This design was run with a modified .lib file in place of the original IHP SG13G2 PDK's. Gate delays, capacitances and power were changed (see the excerpt below), so these are not the results of the original IHP SG13G2. The PDK's .lef, .gds and wire RC files are unchanged.

**src/rtl/pc_gen.sv**
```systemverilog
// Fetch-stage program counter with prioritised redirects and an exception PC.
// A redirect that arrives during a stall is parked and applied once the stall releases.
module pc_gen #(
  parameter int unsigned WIDTH        = 32,
  parameter logic [31:0] RESET_VECTOR = 32'h00003000,
  parameter logic [31:0] EXC_VECTOR   = 32'h00004180,
  parameter int unsigned STEP         = 4
) (
  input  logic             clk,
  input  logic             reset,
  input  logic             stall,
  input  logic             br_valid,
  input  logic [WIDTH-1:0] br_target,
  input  logic             exc_req,
  input  logic [WIDTH-1:0] exc_epc,
  input  logic             eret,
  output logic [WIDTH-1:0] pc,
  output logic [WIDTH-1:0] pc_plus,
  output logic [WIDTH-1:0] epc,
  output logic             pend_valid,
  output logic             misaligned
);

  localparam logic [WIDTH-1:0] RST_PC    = WIDTH'(RESET_VECTOR);
  localparam logic [WIDTH-1:0] EXC_PC    = WIDTH'(EXC_VECTOR);
  localparam logic [WIDTH-1:0] STEP_W    = WIDTH'(STEP);
  localparam logic [WIDTH-1:0] ALIGN_MSK = WIDTH'(STEP - 1);

  typedef enum logic {
    RUN  = 1'b0,
    HOLD = 1'b1
  } state_t;

  state_t           state_q, state_d;
  logic [WIDTH-1:0] pc_q, pc_d;
  logic [WIDTH-1:0] epc_q, epc_d;
  logic [WIDTH-1:0] pend_target_q, pend_target_d;

  assign pc         = pc_q;
  assign pc_plus    = pc_q + STEP_W;
  assign epc        = epc_q;
  assign pend_valid = (state_q == HOLD);
  assign misaligned = |(pc_q & ALIGN_MSK);

  always_comb begin
    state_d       = state_q;
    pc_d          = pc_q;
    epc_d         = epc_q;
    pend_target_d = pend_target_q;
    if (reset) begin
      state_d       = RUN;
      pc_d          = RST_PC;
      epc_d         = '0;
      pend_target_d = '0;
    end else if (exc_req) begin
      state_d = RUN;
      pc_d    = EXC_PC;
      epc_d   = exc_epc;
    end else if (stall) begin
      // Only the first redirect seen during a stall is kept.
      if (state_q == RUN) begin
        if (eret) begin
          pend_target_d = epc_q;
          state_d       = HOLD;
        end else if (br_valid) begin
          pend_target_d = br_target;
          state_d       = HOLD;
        end
      end
    end else if (state_q == HOLD) begin
      pc_d    = pend_target_q;
      state_d = RUN;
    end else if (eret) begin
      pc_d = epc_q;
    end else if (br_valid) begin
      pc_d = br_target;
    end else begin
      pc_d = pc_plus;
    end
  end

  always_ff @(posedge clk) begin
    state_q       <= state_d;
    pc_q          <= pc_d;
    epc_q         <= epc_d;
    pend_target_q <= pend_target_d;
  end

endmodule

```
**config.mk**
```make
export PLATFORM = ihp-sg13g2
export DESIGN_NAME = pc_gen
export DESIGN_NICKNAME = d
export VERILOG_FILES = /design/src/rtl/pc_gen.sv
export SDC_FILE = /design/constraint.sdc
export NUM_CORES = 1
export LEC_CHECK = 0
export BUFFER_PORTS_ARGS = -buffer_cell sg13g2_buf_2
export CAP_MARGIN = 20
export CORE_MARGIN = 22
export CORE_UTILIZATION = 47
export CTS_CLUSTER_DIAMETER = 150
export DETAILED_ROUTE_END_ITERATION = 10
export LIB_FILES = /design/modified/sg13g2_stdcell_typ_1p20V_25C.lib
export PLACE_DENSITY = 0.73
export SLEW_MARGIN = 20
export SYNTH_ARGS = -nofsm -noshare
export SYNTH_HDL_FRONTEND = slang
export SYNTH_SLANG_ARGS = --single-unit
```
**constraint.sdc**
```tcl
create_clock -name clk -period 1.1 [get_ports clk]
set_input_delay 0.055 -clock clk [delete_from_list [all_inputs] [get_ports clk]]
set_output_delay 0.055 -clock clk [all_outputs]
set_load 0.01 [all_outputs]
```
**ihp-sg13g2_excerpts/config.mk**
```make
# Some lines of ihp-sg13g2/config.mk
# The design's config.mk overrides what is set with ?=.
export DONT_USE_CELLS += \
sg13g2_lgcp_1 \
sg13g2_sighold \
sg13g2_slgcp_1 \
sg13g2_dfrbp_2
export MIN_ROUTING_LAYER    ?= Metal2
export MAX_ROUTING_LAYER    ?= Metal5
```
**ihp-sg13g2_excerpts/tech.lef**
```lef
# Some lines of ihp-sg13g2/lef/sg13g2_tech.lef
LAYER Metal2
  TYPE ROUTING ;
  DIRECTION VERTICAL ;
  PITCH 0.48 ;
  WIDTH 0.20 ;
END Metal2
LAYER Metal3
  TYPE ROUTING ;
  DIRECTION HORIZONTAL ;
  PITCH 0.42 ;
  WIDTH 0.20 ;
END Metal3
LAYER Metal4
  TYPE ROUTING ;
  DIRECTION VERTICAL ;
  PITCH 0.48 ;
  WIDTH 0.20 ;
END Metal4
LAYER Metal5
  TYPE ROUTING ;
  DIRECTION HORIZONTAL ;
  PITCH 0.42 ;
  WIDTH 0.20 ;
END Metal5
# Some lines of ihp-sg13g2/lef/sg13g2_stdcell.lef
SITE CoreSite
  CLASS CORE ;
  SIZE 0.48 BY 3.78 ;
END CoreSite
```
**ihp-sg13g2_excerpts/setRC.tcl**
```tcl
# Some lines of ihp-sg13g2/setRC.tcl
# Resistance in kohm and capacitance in pF, per um of wire. Final timing uses extracted values instead.
set_layer_rc -layer Metal2 -resistance 2.53519E-03 -capacitance 1.69121E-04
set_layer_rc -layer Metal3 -resistance 1.54329E-03 -capacitance 1.82832E-04
set_layer_rc -layer Metal4 -resistance 6.31424E-04 -capacitance 1.66454E-04
set_layer_rc -layer Metal5 -resistance 6.84051E-04 -capacitance 8.57431E-05
set_wire_rc -signal -resistance 2.07259E-03 -capacitance 1.73072E-04
set_wire_rc -clock -resistance 2.48603E-03 -capacitance 1.44812E-04
```
**ihp-sg13g2_excerpts/modified/cells.lib**
```liberty
/* Modified .lib (not the original IHP SG13G2 values) */
/* An excerpt, not the whole library; the values are the modified ones that the flow read. Cells:
   for some kinds of gate, the type with the most total area after synthesis of the first run. Some
   cells of the worst setup path after layout of the first run are included. Some of that path's
   arcs have their delay table, with only the index points near the path's slews and loads. Of an
   arc's conditions, only those that set its delay on the path are kept. The other tables are
   samples, cut to their first index points. Everything else is left out. */
/* /design/modified/sg13g2_stdcell_typ_1p20V_25C.lib (modified) */
library (sg13g2_stdcell_typ_1p20V_25C) {
  delay_model : table_lookup;
  capacitive_load_unit (1,pf);
  leakage_power_unit : "1pW";
  time_unit : "1ns";
  voltage_unit : "1V";
  input_threshold_pct_fall : 50;
  input_threshold_pct_rise : 50;
  nom_voltage : 1.2;
  output_threshold_pct_fall : 50;
  output_threshold_pct_rise : 50;
  slew_lower_threshold_pct_fall : 20;
  slew_lower_threshold_pct_rise : 20;
  slew_upper_threshold_pct_fall : 80;
  slew_upper_threshold_pct_rise : 80;
  power_lut_template (POWER_7x7ds1) {
    variable_1 : input_transition_time;
    variable_2 : total_output_net_capacitance;
  }
  lu_table_template (TIMING_DELAY_7x7ds1) {
    variable_1 : input_net_transition;
    variable_2 : total_output_net_capacitance;
  }
  power_lut_template (passive_POWER_7x1ds1) {
    variable_1 : input_transition_time;
  }
  cell (sg13g2_a21oi_1) {
    area : 9.072;
    cell_leakage_power : 64.1071;
    pin (Y) {
      direction : "output";
      function : "!((A1*A2)+B1)";
      timing () {
        related_pin : "A1";
        timing_sense : negative_unate;
        timing_type : combinational;
        cell_rise (TIMING_DELAY_7x7ds1) {
          index_1 ("0.0186, 0.0966, 0.174");
          index_2 ("0.001, 0.0234, 0.039");
          values ( \
            "0.0530085, 0.201934, 0.303672", \
            "0.082092, 0.238613, 0.340829", \
            "0.0980124, 0.269451, 0.372968" \
          );
        }
      }
      internal_power () {
        related_pin : "B1";
        rise_power (POWER_7x7ds1) {
          index_1 ("0.0186, 0.0966, 0.174");
          index_2 ("0.001, 0.0234");
          values ( \
            "0.00231502, 0.00277691", \
            "0.00225366, 0.00252001", \
            "0.00241263, 0.00244099" \
          );
        }
      }
    }
    pin (A1) {
      direction : "input";
      capacitance : 0.00382768;
      rise_capacitance : 0.00379212;
      fall_capacitance : 0.00386324;
    }
    pin (A2) {
      direction : "input";
      capacitance : 0.00387285;
      rise_capacitance : 0.00393169;
      fall_capacitance : 0.00381401;
    }
    pin (B1) {
      direction : "input";
      capacitance : 0.00365543;
      rise_capacitance : 0.00374498;
      fall_capacitance : 0.00356589;
    }
  }
  cell (sg13g2_and2_1) {
    area : 9.072;
    cell_leakage_power : 60.5484;
    pin (X) {
      direction : "output";
      function : "(A*B)";
      timing () {
        related_pin : "A";
        timing_sense : positive_unate;
        timing_type : combinational;
        cell_rise (TIMING_DELAY_7x7ds1) {
          index_1 ("0.0186, 0.0966");
          index_2 ("0.001, 0.0234");
          values ( \
            "0.0543639, 0.110767", \
            "0.0807595, 0.137961" \
          );
        }
      }
    }
    pin (A) {
      direction : "input";
      capacitance : 0.00221203;
      rise_capacitance : 0.0022136;
      fall_capacitance : 0.00221044;
    }
    pin (B) {
      direction : "input";
      capacitance : 0.00220642;
      rise_capacitance : 0.00225286;
      fall_capacitance : 0.00215998;
    }
  }
  cell (sg13g2_buf_1) {
    area : 7.2576;
    cell_leakage_power : 91.5631;
    pin (X) {
      direction : "output";
      function : "A";
      timing () {
        related_pin : "A";
        timing_sense : positive_unate;
        timing_type : combinational;
        cell_rise (TIMING_DELAY_7x7ds1) {
          index_1 ("0.0966, 0.174, 0.3294");
          index_2 ("0.001, 0.0234, 0.039");
          values ( \
            "0.0680389, 0.122367, 0.158157", \
            "0.0851062, 0.140039, 0.175761", \
            "0.108985, 0.166217, 0.201873" \
          );
        }
      }
    }
    pin (A) {
      direction : "input";
      capacitance : 0.00194652;
      rise_capacitance : 0.00197175;
      fall_capacitance : 0.00192128;
    }
  }
  cell (sg13g2_buf_8) {
    area : 23.5872;
    pin (X) {
      direction : "output";
      function : "A";
      timing () {
        related_pin : "A";
        timing_sense : positive_unate;
        timing_type : combinational;
        cell_fall (TIMING_DELAY_7x7ds1) {
          index_1 ("0.0186, 0.0966");
          index_2 ("0.001, 0.1872");
          values ( \
            "0.0516935, 0.105439", \
            "0.0821624, 0.1369" \
          );
        }
      }
    }
    pin (A) {
      direction : "input";
      capacitance : 0.00736657;
      rise_capacitance : 0.00748961;
      fall_capacitance : 0.00724354;
    }
  }
  cell (sg13g2_dfrbpq_1) {
    area : 48.9888;
    cell_leakage_power : 326.73;
    pin (Q) {
      direction : "output";
      function : "IQ";
    }
    pin (CLK) {
      direction : "input";
      capacitance : 0.00324053;
      rise_capacitance : 0.00347414;
      fall_capacitance : 0.00296797;
      internal_power () {
        rise_power (passive_POWER_7x1ds1) {
          index_1 ("0.0186, 0.0966");
          values ( \
            "0.0150236, 0.0144983" \
          );
        }
      }
    }
    pin (D) {
      direction : "input";
      capacitance : 0.00166096;
      rise_capacitance : 0.00164915;
      fall_capacitance : 0.00167277;
    }
    pin (RESET_B) {
      direction : "input";
      capacitance : 0.00595139;
      rise_capacitance : 0.00596301;
      fall_capacitance : 0.0059417;
    }
    ff (IQ,IQN) {
      clear : "RESET_B'";
      clocked_on : "CLK";
      next_state : "D";
    }
  }
  cell (sg13g2_dfrbpq_2) {
    area : 50.8032;
    pin (Q) {
      direction : "output";
      function : "IQ";
      timing () {
        related_pin : "CLK";
        timing_sense : non_unate;
        timing_type : rising_edge;
        cell_rise (TIMING_DELAY_7x7ds1) {
          index_1 ("0.0186, 0.0966, 0.174");
          index_2 ("0.001, 0.0468");
          values ( \
            "0.12226, 0.174649", \
            "0.14967, 0.202053", \
            "0.168422, 0.220793" \
          );
        }
      }
    }
    pin (CLK) {
      direction : "input";
      capacitance : 0.0032515;
      rise_capacitance : 0.00348551;
      fall_capacitance : 0.00297848;
    }
    pin (D) {
      direction : "input";
      capacitance : 0.00166524;
      rise_capacitance : 0.0016536;
      fall_capacitance : 0.00167689;
    }
    pin (RESET_B) {
      direction : "input";
      capacitance : 0.00600294;
      rise_capacitance : 0.00601506;
      fall_capacitance : 0.00599285;
    }
    ff (IQ,IQN) {
      clear : "RESET_B'";
      clocked_on : "CLK";
      next_state : "D";
    }
  }
  cell (sg13g2_inv_1) {
    area : 5.4432;
    cell_leakage_power : 52.2927;
    pin (Y) {
      direction : "output";
      function : "!(A)";
      timing () {
        related_pin : "A";
        timing_sense : negative_unate;
        timing_type : combinational;
        cell_rise (TIMING_DELAY_7x7ds1) {
          index_1 ("0.0186, 0.0966, 0.174");
          index_2 ("0.001, 0.0234");
          values ( \
            "0.0166574, 0.0687665", \
            "0.0322651, 0.103177", \
            "0.040062, 0.130434" \
          );
        }
      }
    }
    pin (A) {
      direction : "input";
      capacitance : 0.00378503;
      rise_capacitance : 0.00385334;
      fall_capacitance : 0.00371674;
    }
  }
  cell (sg13g2_mux2_1) {
    area : 18.144;
    cell_leakage_power : 155.194;
    pin (X) {
      direction : "output";
      function : "(!S*A0)+(S*A1)";
      timing () {
        related_pin : "A0";
        timing_sense : positive_unate;
        timing_type : combinational;
        cell_rise (TIMING_DELAY_7x7ds1) {
          index_1 ("0.0186, 0.0966, 0.174");
          index_2 ("0.001, 0.0234, 0.039");
          values ( \
            "0.0886492, 0.167891, 0.2177", \
            "0.128499, 0.208114, 0.258031", \
            "0.155616, 0.236233, 0.286311" \
          );
        }
      }
    }
    pin (A0) {
      direction : "input";
      capacitance : 0.00364252;
      rise_capacitance : 0.00369814;
      fall_capacitance : 0.00358688;
    }
    pin (A1) {
      direction : "input";
      capacitance : 0.00377884;
      rise_capacitance : 0.00383424;
      fall_capacitance : 0.00372344;
    }
    pin (S) {
      direction : "input";
      capacitance : 0.00661591;
      rise_capacitance : 0.00667653;
      fall_capacitance : 0.00655528;
    }
  }
  cell (sg13g2_nand2_1) {
    area : 7.2576;
    cell_leakage_power : 45.4975;
    pin (Y) {
      direction : "output";
      function : "!(A*B)";
    }
    pin (A) {
      direction : "input";
      capacitance : 0.00308795;
      rise_capacitance : 0.00313257;
      fall_capacitance : 0.00304332;
    }
    pin (B) {
      direction : "input";
      capacitance : 0.00318659;
      rise_capacitance : 0.00331275;
      fall_capacitance : 0.00306041;
    }
  }
  cell (sg13g2_nand4_1) {
    area : 10.8864;
    pin (Y) {
      direction : "output";
      function : "!(A*B*C*D)";
      timing () {
        related_pin : "D";
        timing_sense : negative_unate;
        timing_type : combinational;
        cell_fall (TIMING_DELAY_7x7ds1) {
          index_1 ("0.0186, 0.0966, 0.174");
          index_2 ("0.001, 0.0234");
          values ( \
            "0.0904224, 0.28437", \
            "0.118585, 0.316084", \
            "0.137885, 0.341645" \
          );
        }
      }
    }
    pin (A) {
      direction : "input";
      capacitance : 0.003072;
      rise_capacitance : 0.00310564;
      fall_capacitance : 0.00303835;
    }
    pin (B) {
      direction : "input";
      capacitance : 0.00322106;
      rise_capacitance : 0.00332447;
      fall_capacitance : 0.00311765;
    }
    pin (C) {
      direction : "input";
      capacitance : 0.0032411;
      rise_capacitance : 0.00335811;
      fall_capacitance : 0.0031241;
    }
    pin (D) {
      direction : "input";
      capacitance : 0.00320929;
      rise_capacitance : 0.00333976;
      fall_capacitance : 0.00307884;
    }
  }
  cell (sg13g2_nor2_1) {
    area : 7.2576;
    cell_leakage_power : 60.5342;
    pin (Y) {
      direction : "output";
      function : "!(A+B)";
      internal_power () {
        related_pin : "B";
        rise_power (POWER_7x7ds1) {
          index_1 ("0.0186, 0.0966, 0.174");
          index_2 ("0.001, 0.0234, 0.039");
          values ( \
            "0.00223291, 0.00265055, 0.00265306", \
            "0.00214952, 0.00239736, 0.00243286", \
            "0.00230356, 0.00237525, 0.00239428" \
          );
        }
      }
    }
    pin (A) {
      direction : "input";
      capacitance : 0.0040137;
      rise_capacitance : 0.00397608;
      fall_capacitance : 0.00405132;
    }
    pin (B) {
      direction : "input";
      capacitance : 0.00385316;
      rise_capacitance : 0.00395046;
      fall_capacitance : 0.00375585;
    }
  }
  cell (sg13g2_nor4_2) {
    area : 21.7728;
    pin (Y) {
      direction : "output";
      function : "!(A+B+C+D)";
      timing () {
        related_pin : "A";
        timing_sense : negative_unate;
        timing_type : combinational;
        cell_rise (TIMING_DELAY_7x7ds1) {
          index_1 ("0.0186, 0.0966");
          index_2 ("0.001, 0.0468, 0.078");
          values ( \
            "0.125661, 0.436309, 0.644658", \
            "0.154426, 0.465696, 0.674793" \
          );
        }
      }
    }
    pin (A) {
      direction : "input";
      capacitance : 0.00760172;
      rise_capacitance : 0.0075139;
      fall_capacitance : 0.00768953;
    }
    pin (B) {
      direction : "input";
      capacitance : 0.00754665;
      rise_capacitance : 0.00752375;
      fall_capacitance : 0.00756954;
    }
    pin (C) {
      direction : "input";
      capacitance : 0.00748712;
      rise_capacitance : 0.0075242;
      fall_capacitance : 0.00745004;
    }
    pin (D) {
      direction : "input";
      capacitance : 0.00730484;
      rise_capacitance : 0.00754866;
      fall_capacitance : 0.00706102;
    }
  }
  cell (sg13g2_o21ai_1) {
    area : 9.072;
    cell_leakage_power : 93.7136;
    pin (Y) {
      direction : "output";
      function : "!((A1+A2)*B1)";
      timing () {
        related_pin : "A1";
        timing_sense : negative_unate;
        timing_type : combinational;
        cell_rise (TIMING_DELAY_7x7ds1) {
          index_1 ("0.0186, 0.0966, 0.174");
          index_2 ("0.001, 0.0234");
          values ( \
            "0.0721888, 0.241517", \
            "0.102976, 0.276515", \
            "0.122995, 0.306466" \
          );
        }
      }
    }
    pin (A1) {
      direction : "input";
      capacitance : 0.00364127;
      rise_capacitance : 0.00374131;
      fall_capacitance : 0.00354123;
    }
    pin (A2) {
      direction : "input";
      capacitance : 0.00360785;
      rise_capacitance : 0.00380974;
      fall_capacitance : 0.00340595;
    }
    pin (B1) {
      direction : "input";
      capacitance : 0.0034664;
      rise_capacitance : 0.00356359;
      fall_capacitance : 0.00336921;
    }
  }
  cell (sg13g2_or2_1) {
    area : 9.072;
    cell_leakage_power : 74.6817;
    pin (X) {
      direction : "output";
      function : "(A+B)";
      timing () {
        related_pin : "A";
        timing_sense : positive_unate;
        timing_type : combinational;
        cell_rise (TIMING_DELAY_7x7ds1) {
          index_1 ("0.0186, 0.0966");
          index_2 ("0.001, 0.0234");
          values ( \
            "0.077786, 0.168831", \
            "0.129072, 0.220839" \
          );
        }
      }
    }
    pin (A) {
      direction : "input";
      capacitance : 0.00214781;
      rise_capacitance : 0.00213959;
      fall_capacitance : 0.00215603;
    }
    pin (B) {
      direction : "input";
      capacitance : 0.00199849;
      rise_capacitance : 0.0020436;
      fall_capacitance : 0.00195338;
    }
  }
  cell (sg13g2_tiehi) {
    area : 7.2576;
    cell_leakage_power : 29.033;
    pin (L_HI) {
      direction : "output";
      function : "1";
    }
  }
  cell (sg13g2_xnor2_1) {
    area : 14.5152;
    cell_leakage_power : 103.227;
    pin (Y) {
      direction : "output";
      function : "!(A^B)";
      timing () {
        related_pin : "B";
        timing_sense : positive_unate;
        timing_type : combinational;
        when : "A";
        cell_rise (TIMING_DELAY_7x7ds1) {
          index_1 ("0.0186, 0.0966");
          index_2 ("0.001, 0.0234, 0.039");
          values ( \
            "0.0578611, 0.114662, 0.151048", \
            "0.0852814, 0.143363, 0.180088" \
          );
        }
      }
    }
    pin (A) {
      direction : "input";
      capacitance : 0.00567801;
      rise_capacitance : 0.00571153;
      fall_capacitance : 0.00564449;
    }
    pin (B) {
      direction : "input";
      capacitance : 0.00513919;
      rise_capacitance : 0.00516071;
      fall_capacitance : 0.00511768;
    }
  }
}
```
The following results are with the modified .lib, not the original.
# Yosys cells after proc, flatten, opt, wreduce, memory -nomap -nowiden
# Index checks and enable logic that the tools add are counted.
classes:
  bitwise: 3
  n_div: 0
  magnitude_cmp: 0
  n_eq_ne: 1
  reduce_logical: 5
  add_sub_neg: 1
  multipliers: 0
  shift: 0
  n_mux: 10
op_table:
  columns: ["cell", "count"]
  rows:
  - ["two-way mux 32 bit", 5]
  - ["adder 32 x 3 -> 32 bit (second input constant)", 1]
  - ["two-way mux 15 bit", 2]
  - ["AND reduction 4 bit", 1]
  - ["OR reduction 2 bit", 2]
  - ["two-way mux 1 bit", 3]
  - ["inverter 1 bit", 3]
  - ["OR reduction 3 bit", 1]
  - ["!= test 2 x 1 -> 1 bit (second input constant)", 1]
  - ["nonzero test 2 bit", 1]
word_totals:
  word_cells: 25
  latchBits: 0
  reg_bits: 97
  ramBits: 0
  out_inout_bits: 98
  n_memories: 0
  mem_bits_ro: 0

# Longest topological paths before layout
# Gate-level depths: netlist of the first run.
logic_depth:
  depth_word: 6
  mapped_depth: 8
  depth_no_buf: 5

# Worst setup path after synthesis of the first run
# OpenSTA, ideal clock, no wires.
synth_path:
  kind: "register to register"
  start: "register pc_q[8] (netlist: pc[8])"
  end: "register pc_q[24] (netlist: pc[24])"
  arrival_ns: 1.120
  period_less_slack_ns: 1.215
  path_slack_ns: -0.115
  setup_ns: 0.095
  stages_incl_launch_ff: 7
  n_path_buf: 1
  path_cell_list: "dfrbpq_1 buf_16 nand3_1 nor3_2 nand4_1 xor2_1 o21ai_1"
synth_between:
  elab_chain_len: 4
synth_rtl:
  columns: ["item", "line", "source"]
  rows:
  - ["from (decl)", "35", "logic [WIDTH-1:0] pc_q, pc_d;"]
  - ["from (signal assigned)", "84", "pc_q <= pc_d;"]
  - ["adder 32 x 3 -> 32 bit", "40", "assign pc_plus = pc_q + STEP_W;"]
  - ["two-way mux 32 bit", "75", "end else if (br_valid) begin"]
  - ["two-way mux 32 bit", "73", "end else if (eret) begin"]
  - ["two-way mux 32 bit", "70", "end else if (state_q == HOLD) begin"]
# Every way passes these cells.
# A chain may end at the register's enable or synchronous reset.

# Worst setup path in the final report of the first run
layout_path:
  start: "register pc_q[5] (netlist: pc[5])"
  end: "output pc_plus[14]"
layout_between:
  elab_chain_len: 1
layout_rtl:
  columns: ["item", "line", "source"]
  rows:
  - ["adder 32 x 3 -> 32 bit", "40", null]
  - ["to (decl)", "18", "output logic [WIDTH-1:0] pc_plus,"]
# Every way passes these cells.

# Use of the excerpt's cells after synthesis of the first run
synth_cell_usage:
  columns: ["cell_type", "count", "area_um2"]
  rows:
  - ["dfrbpq_1", 97, 4751.9]
  - ["nor2_1", 97, 704.0]
  - ["a21oi_1", 67, 607.8]
  - ["buf_1", 71, 515.3]
  - ["mux2_1", 24, 435.5]
  - ["nand2_1", 59, 428.2]
  - ["o21ai_1", 39, 353.8]
  - ["xnor2_1", 22, 319.3]
  - ["and2_1", 23, 208.7]
  - ["inv_1", 37, 201.4]
  - ["nand4_1", 14, 152.4]
  - ["or2_1", 7, 63.5]
  - ["buf_8", 1, 23.6]
  - ["nor4_2", 1, 21.8]
  - ["tiehi", 1, 7.3]
  - ["other types (17)", 199, 2198.8]
  - ["total", 759, 10993.2]

# Cell delays on the worst setup path of the routed design of the first run
# With extracted wires. A load is pins plus wire; the timer also models wire resistance, so a delay can differ from the table's value at that load.
layout_path_start:
  kind: "register to output"
  launch_clock_arrival_ns: 0.2273
layout_arcs:
  columns: ["cell_type", "pins", "edges", "input_wire_delay_ns", "input_slew_ns", "fanout", "output_load_pF", "arc_delay_ns"]
  rows:
  - ["dfrbpq_2", "CLK -> Q", "rise -> rise", 0.0000, 0.0236, 3, 0.0102, 0.1346]
  - ["nand4_1", "D -> Y", "rise -> fall", 0.0001, 0.0256, 1, 0.0060, 0.1367]
  - ["buf_2", "A -> X", "fall -> fall", 0.0001, 0.1098, 3, 0.0178, 0.1020]
  - ["buf_2", "A -> X", "fall -> fall", 0.0002, 0.0340, 1, 0.0111, 0.0670]
  - ["buf_8", "A -> X", "fall -> fall", 0.0002, 0.0244, 2, 0.0216, 0.0598]
  - ["nor4_2", "A -> Y", "fall -> rise", 0.0002, 0.0193, 1, 0.0092, 0.1816]
  - ["buf_1", "A -> X", "rise -> rise", 0.0001, 0.1719, 1, 0.0077, 0.1011]
  - ["xnor2_1", "B -> Y", "rise -> rise", 0.0001, 0.0368, 2, 0.0062, 0.0774]
  - ["buf_2", "A -> X", "rise -> rise", 0.0000, 0.0684, 1, 0.0158, 0.0842]
  - ["buf_8", "A -> X", "rise -> rise", 0.0004, 0.0360, 1, 0.0138, 0.0568]
layout_capture:
  arrival_ns: 1.2304
  t_required_ns: 1.0450
  path_slack_ns: -0.1854

The following results are with the modified .lib, not the original.
==> results of run 1 <==
## report_power, final
group | switching [W] | internal (W)
combinational | 0.000672 | 0.000657
clock | 0.00116 | 0.00355
sequential | 0.000106 | 0.00681
## final cells by class
class	count	area share
clock buffers	32	0.0611
inverters	37	0.0127
multi-input cells	547	0.348
flip-flops and latches	97	0.302
tie cells	97	0.0445
repair buffers	395	0.232
## repair_timing
item                                    CTS  global route
endpoints found under the setup margin   26            44
hold buffers                             24             3
pin swaps                                26            37
endpoints found under the hold margin    24             3
setup buffers                            34            27
gates resized for setup                  21            39
## final timing paths
| kind | startpoint | endpoint | cells past startpoint |
|---|---|---|---|
| setup / recovery | pc[5]$_SDFFE_PP0N_ | pc_plus[14] | 9 |
| setup reg to reg | pc[5]$_SDFFE_PP0N_ | pc[14]$_SDFFE_PP0P_ | 10 |
| hold reg to reg | epc[5]$_SDFFE_PP0P_ | epc[5]$_SDFFE_PP0P_ | 2 |
| hold / removal | exc_epc[19] | epc[19]$_SDFFE_PP0P_ | 3 |
## cell families (layout without fill, tap and decap cells)
| group | count (synthesis) | in the layout | synth area share |
|---|---|---|---|
| compound gates | 150 | 150 | 0.142 |
| xor+xnor | 28 | 28 | 0.0370 |
| buf+inv | 114 | 464 | 0.0763 |
| flops | 97 | 97 | 0.432 |
| mux | 24 | 24 | 0.0396 |
| other cells | 1 | 97 | 0.000660 |
| simple gates | 345 | 345 | 0.272 |
## cells in the mapped netlist (23+ instances only)
cell	count	area [um^2]
o21ai_1	39	354
a221oi_1	29	421
nor2_1	97	704
buf_1	71	515
mux2_1	24	435
dfrbpq_1	97	4750
and2_1	23	209
nand2_1	59	428
a21oi_1	67	608
nand2b_1	41	372
inv_1	37	201
nor3_1	52	472
## worst max-delay path, stage by stage, from the launching register on
cell,delay (ps)
dfrbpq_2,130
nand4_1,140
buf_2,100
buf_2,70
buf_8,60
nor4_2,180
buf_1,100
xnor2_1,80
buf_2,80
buf_8,60
## metal layers
| layer | up-vias | GRT usage | share of wire |
|---|---|---|---|
| Metal1 | 3447 | - | - |
| Metal2 | 3013 | 0.256 | 0.48 |
| Metal3 | 258 | 0.179 | 0.46 |
| Metal4 | 4 | 0.00149 | 0.060 |
| Metal5 | - | 0 | 0.00050 |
## metrics by stage
| stage | instances | hold slack (ps) |
|---|---|---|
| final | 1205 | 15.0 |
| after detailed placement | 1098 | 226 |
| after global placement | 1098 | 223 |
| after global routing | 1205 | 4.30 |
| after CTS | 1187 | 0.624 |
| after floorplan | 855 | 164 |
## registers in the layout (all words and copies together), names as in the netlist
signal and flops:
pend_valid 1, pc 32, epc 32, pend_target_q 32
## cells in the final DEF (no fill, tap or decap), types with 8 or more instances in the layout
cell           netlist  final
a21o_1               8      8
a21oi_1             67     63
a221oi_1            29     29
and2_1              23     22
buf_1               71    155
buf_16               1     16
buf_2                1    200
buf_4                3     17
buf_8                1     12
dfrbpq_1            97     85
dfrbpq_2             0     12
dlygate4sd3_1        0     27
inv_1               37     37
mux2_1              24     24
nand2_1             59     56
nand2b_1            41     41
nand3_1             13     13
nand4_1             14     14
nor2_1              97     95
nor2b_1              9      9
nor3_1              52     50
o21ai_1             39     39
tiehi                1     97
xnor2_1             22     22
==> out/results.txt, run 1 <==
Max-cap violations: 0
DP HPWL: 24,700 um
DRC errors left: 0
Final setup margin: -185 ps
Share of the yosys chip area belonging to registers: 0.432
Clock tree root buffer cell: buf_8
Leakage: 327 nW
Ys Warns: 1
Critical path class: reg2out
Max-slew violations: 0
Failing checks: max-fanout violations, negative setup slack
Chip Height: 197 um
Num ports: 168
Vias: 6,722
Starting Density: 0.476
Initial antenna violation count: 0
Synthesized area per cell: 14.5 um^2
Max_slew headroom: 0.858
Clock Skew: 13.8 ps
Endpoints failing hold: 0
Synth Cell Area: 11,000 um^2
GRT Overall Usage: 0.107
Metal4 WL: 1910 um
DR vias/cell: 5.58
Clock buffer depth: 2
Gr ovfl total: 0
Number of DRC markers in iteration 0: 324
Dpl cell area: 13,700 um^2
Row cnt: 40
First-pass GRT wire length: 46,900 um
Post-synth top flop: dfrbpq_1
Worst slack at placement: -26.9 ps
Total power: 0.0130 W
Clk sinks: 97
Power Density: 819 nW/um^2
Metal2 wire length: 15,200 um
Cells after Synth: 759
CTS H-tree depth: 4
Yosys reg bits: 97
Pins over their fanout limit: 1
Total CTS buffers: 17
Setup crit end kind: output pin
Post-synthesis cell type count: 32
Vias in the first global route: 6,791
Area grow syn2layout: 44.0%
GP Congestion: 0.561
Final min period: 1290 ps
Crit path launch type: flip-flop
Share of post-route cells with drive strength above 1: 0.232
Max Freq: 0.778 GHz
Critical Path RT: 1040 ps
Drt total wl: 31,900 um
Filler cells: 1,165
Worst-Skew Late Latency: 230 ps
HP Class: in2reg
Largest net degree at the start of global routing: 17
WL/cell: 26.4 um
Worst slew pin tran: 357 ps
Tap Count: 0
R2R setup slack: -150 ps
Antenna Nets Post-Route: 0
VDD IR-drop max: 23,100 uV
Metal3 routed WL: 14,700 um
Detailed Routing Iterations Pass 1: 4
RSZ-0062 raised after global routing: yes
Layout Nets: 1,262
Endpoints failing setup: 36
CTS tree: done
Final TNS setup: -3210 ps
Final core occ: 0.686
Die area: 38,800 um^2
Register cell area after layout: 4770 um^2
Clock transition at the registers of the reported paths: 20 ps
Die width: 197 um
Area of the multi-input gates: 5510 um^2
Fin area: 15,800 um^2
Worst EP arrival: 1230 ps
Port bufs: 167
Area of the core: 23,100 um^2
CP max FO: 3
Status: complete, but fails checks
Antenna cells: 0
Tcrit/Tclk final: 1.17
(Power assumes the default switching activity.)
==> run 2, diff against run 1 <==
--- a/config.mk
+++ b/config.mk
@@ -12,7 +12,7 @@
 export CTS_CLUSTER_DIAMETER = 150
 export DETAILED_ROUTE_END_ITERATION = 10
 export LIB_FILES = /design/modified/sg13g2_stdcell_typ_1p20V_25C.lib
-export PLACE_DENSITY = 0.73
+export PLACE_DENSITY = 0.78
 export SLEW_MARGIN = 20
 export SYNTH_ARGS = -nofsm -noshare
 export SYNTH_HDL_FRONTEND = slang
The following results are with the modified .lib, not the original.
==> out/results.txt, run 2 (synthesized netlist as in run 1, its figures left out) <==
Status: complete, but fails checks
Failing checks: max-fanout violations, negative setup slack
Max_slew headroom: 0.865
Max Freq: 0.782 GHz
Vias: 7,017
Port bufs: 167
Num ports: 168
Clock buffer depth: 2
Gr ovfl total: 0
Vias in the first global route: 6,885
Crit path top cell by count: buf_2
DP HPWL: 25,000 um
Final setup margin: -179 ps
Drt total wl: 32,800 um
Initial antenna violation count: 0
CP max-delay cell: dfrbpq_2
Area grow syn2layout: 45.4%
Total CTS buffers: 17
Row cnt: 40
Filler cells: 1,131
Setup crit end kind: output pin
GRT Overall Usage: 0.110
Number of DRC markers in iteration 0: 496
Worst-Skew Late Latency: 220 ps
Worst r2r src: pc[2]$_SDFFE_PP0N_
Endpoints failing hold: 0
Share of post-route cells with drive strength above 1: 0.245
Endpoints failing setup: 41
Die area: 38,800 um^2
Tcrit/Tclk final: 1.16
Hold path startpoint: exc_epc[3]
Clock tree root buffer cell: buf_8
Die width: 197 um
HP Class: in2reg
Clock transition at the registers of the reported paths: 20 ps
Max-slew violations: 0
DR vias/cell: 5.74
Chip Height: 197 um
Antenna Nets Post-Route: 0
CTS tree: done
Crit-path cells: nand4_1 -> buf_2 -> nor3_2 -> buf_2 -> nand4_1 -> buf_2 -> nor2_2 -> xnor2_1 -> buf_2
Most common cell after layout, fill and taps aside: buf_2
Pins over their fanout limit: 1
Power Density: 811 nW/um^2
CP max stage delay: 130 ps
Leakage: 326 nW
Critical path class: reg2out
GP Congestion: 0.560
Hold Slack: 23.2 ps
Detailed Routing Iterations Pass 1: 4
Starting Density: 0.476
Worst slew pin tran: 339 ps
Worst slack at placement: -84.4 ps
DRC errors left: 0
Largest net degree at the start of global routing: 17
CTS H-tree depth: 4
First-pass GRT wire length: 48,200 um
Clock Skew: 3.59 ps
Area of the core: 23,100 um^2
Clk sinks: 97
Post-route insts no fill: 1,223
CP max FO: 4
WL/cell: 26.8 um
Worst EP arrival: 1220 ps
Inst Count DP: 1,104
Antenna cells: 0
Tap Count: 0
VDD IR-drop max: 26,600 uV
Final min period: 1280 ps
Layout Nets: 1,280
Crit path launch type: flip-flop
Critical Path RT: 1040 ps
Most frequent cells in the layout: 221 x buf_2, 154 x buf_1, 97 x tiehi
RSZ-0062 raised after global routing: yes
Max-cap violations: 0
Critical path origin: pc[2]$_SDFFE_PP0N_
## run 2: stage by stage
stage / TNS, ps / power (W) / area [um^2] / utilization
detailed placement: -155 / 0.00813 / 13800 / 0.597
finish: -3560 / 0.0130 / 16000 / 0.693
floorplan: -159 / 0.00761 / 11800 / -
global placement: -32.9 / 0.00812 / 13800 / 0.597
CTS: -2850 / 0.0129 / 15800 / 0.685
global route: -7590 / 0.0133 / 16000 / 0.693
## run 2: power by group
group	internal [W]	total, W	switching, W
clock network	0.00355	0.00471	0.00116
registers	0.00681	0.00692	0.000109
logic	0.000646	0.00132	0.000676
total	0.0110	0.0130	0.00195
## run 2: layout make-up
class                   count  area [um^2]  area share
clock buffers              32          967      0.0605
multi-input cells         547         5530       0.346
repair buffers            413         3820       0.239
tie cells                  97          704      0.0440
flip-flops and latches     97         4770       0.298
inverters                  37          201      0.0126
## run 2: path summary, 6_finish.rpt
kind                                       endpoint  slack, ps  depth (start not counted)
worst max-delay path                    pc_plus[27]       -180                          9
worst min-delay path            epc[3]$_SDFFE_PP0P_         20                          3
worst max register to register  pc[18]$_SDFFE_PP0N_       -110                          9
worst min register to register  epc[9]$_SDFFE_PP0P_        270                          2
## run 2: critical path, delay by kind of cell, from the launching register on
family / cells / cell delay, ps
and+or+nand+nor: 4 / 390
xor gates and xnor gates: 1 / 90
buffers and inverters: 4 / 390
DFF: 1 / 130
## run 2: per-layer routing
layer / routed length [um] / vias up / GRT usage
Metal1: - / 3484 / -
Metal4: 2460 / 4 / 0.00356
Metal2: 15800 / 3170 / 0.272
Metal5: 27 / - / 0
Metal3: 14500 / 359 / 0.175
## run 2: repair_timing
action,in CTS,in global routing
resized for setup,44,38
pin swaps,46,41
cloned,0,0
hold endpoints to repair,28,0
setup endpoints to repair,33,58
hold buffers,28,0
setup buffers,58,40
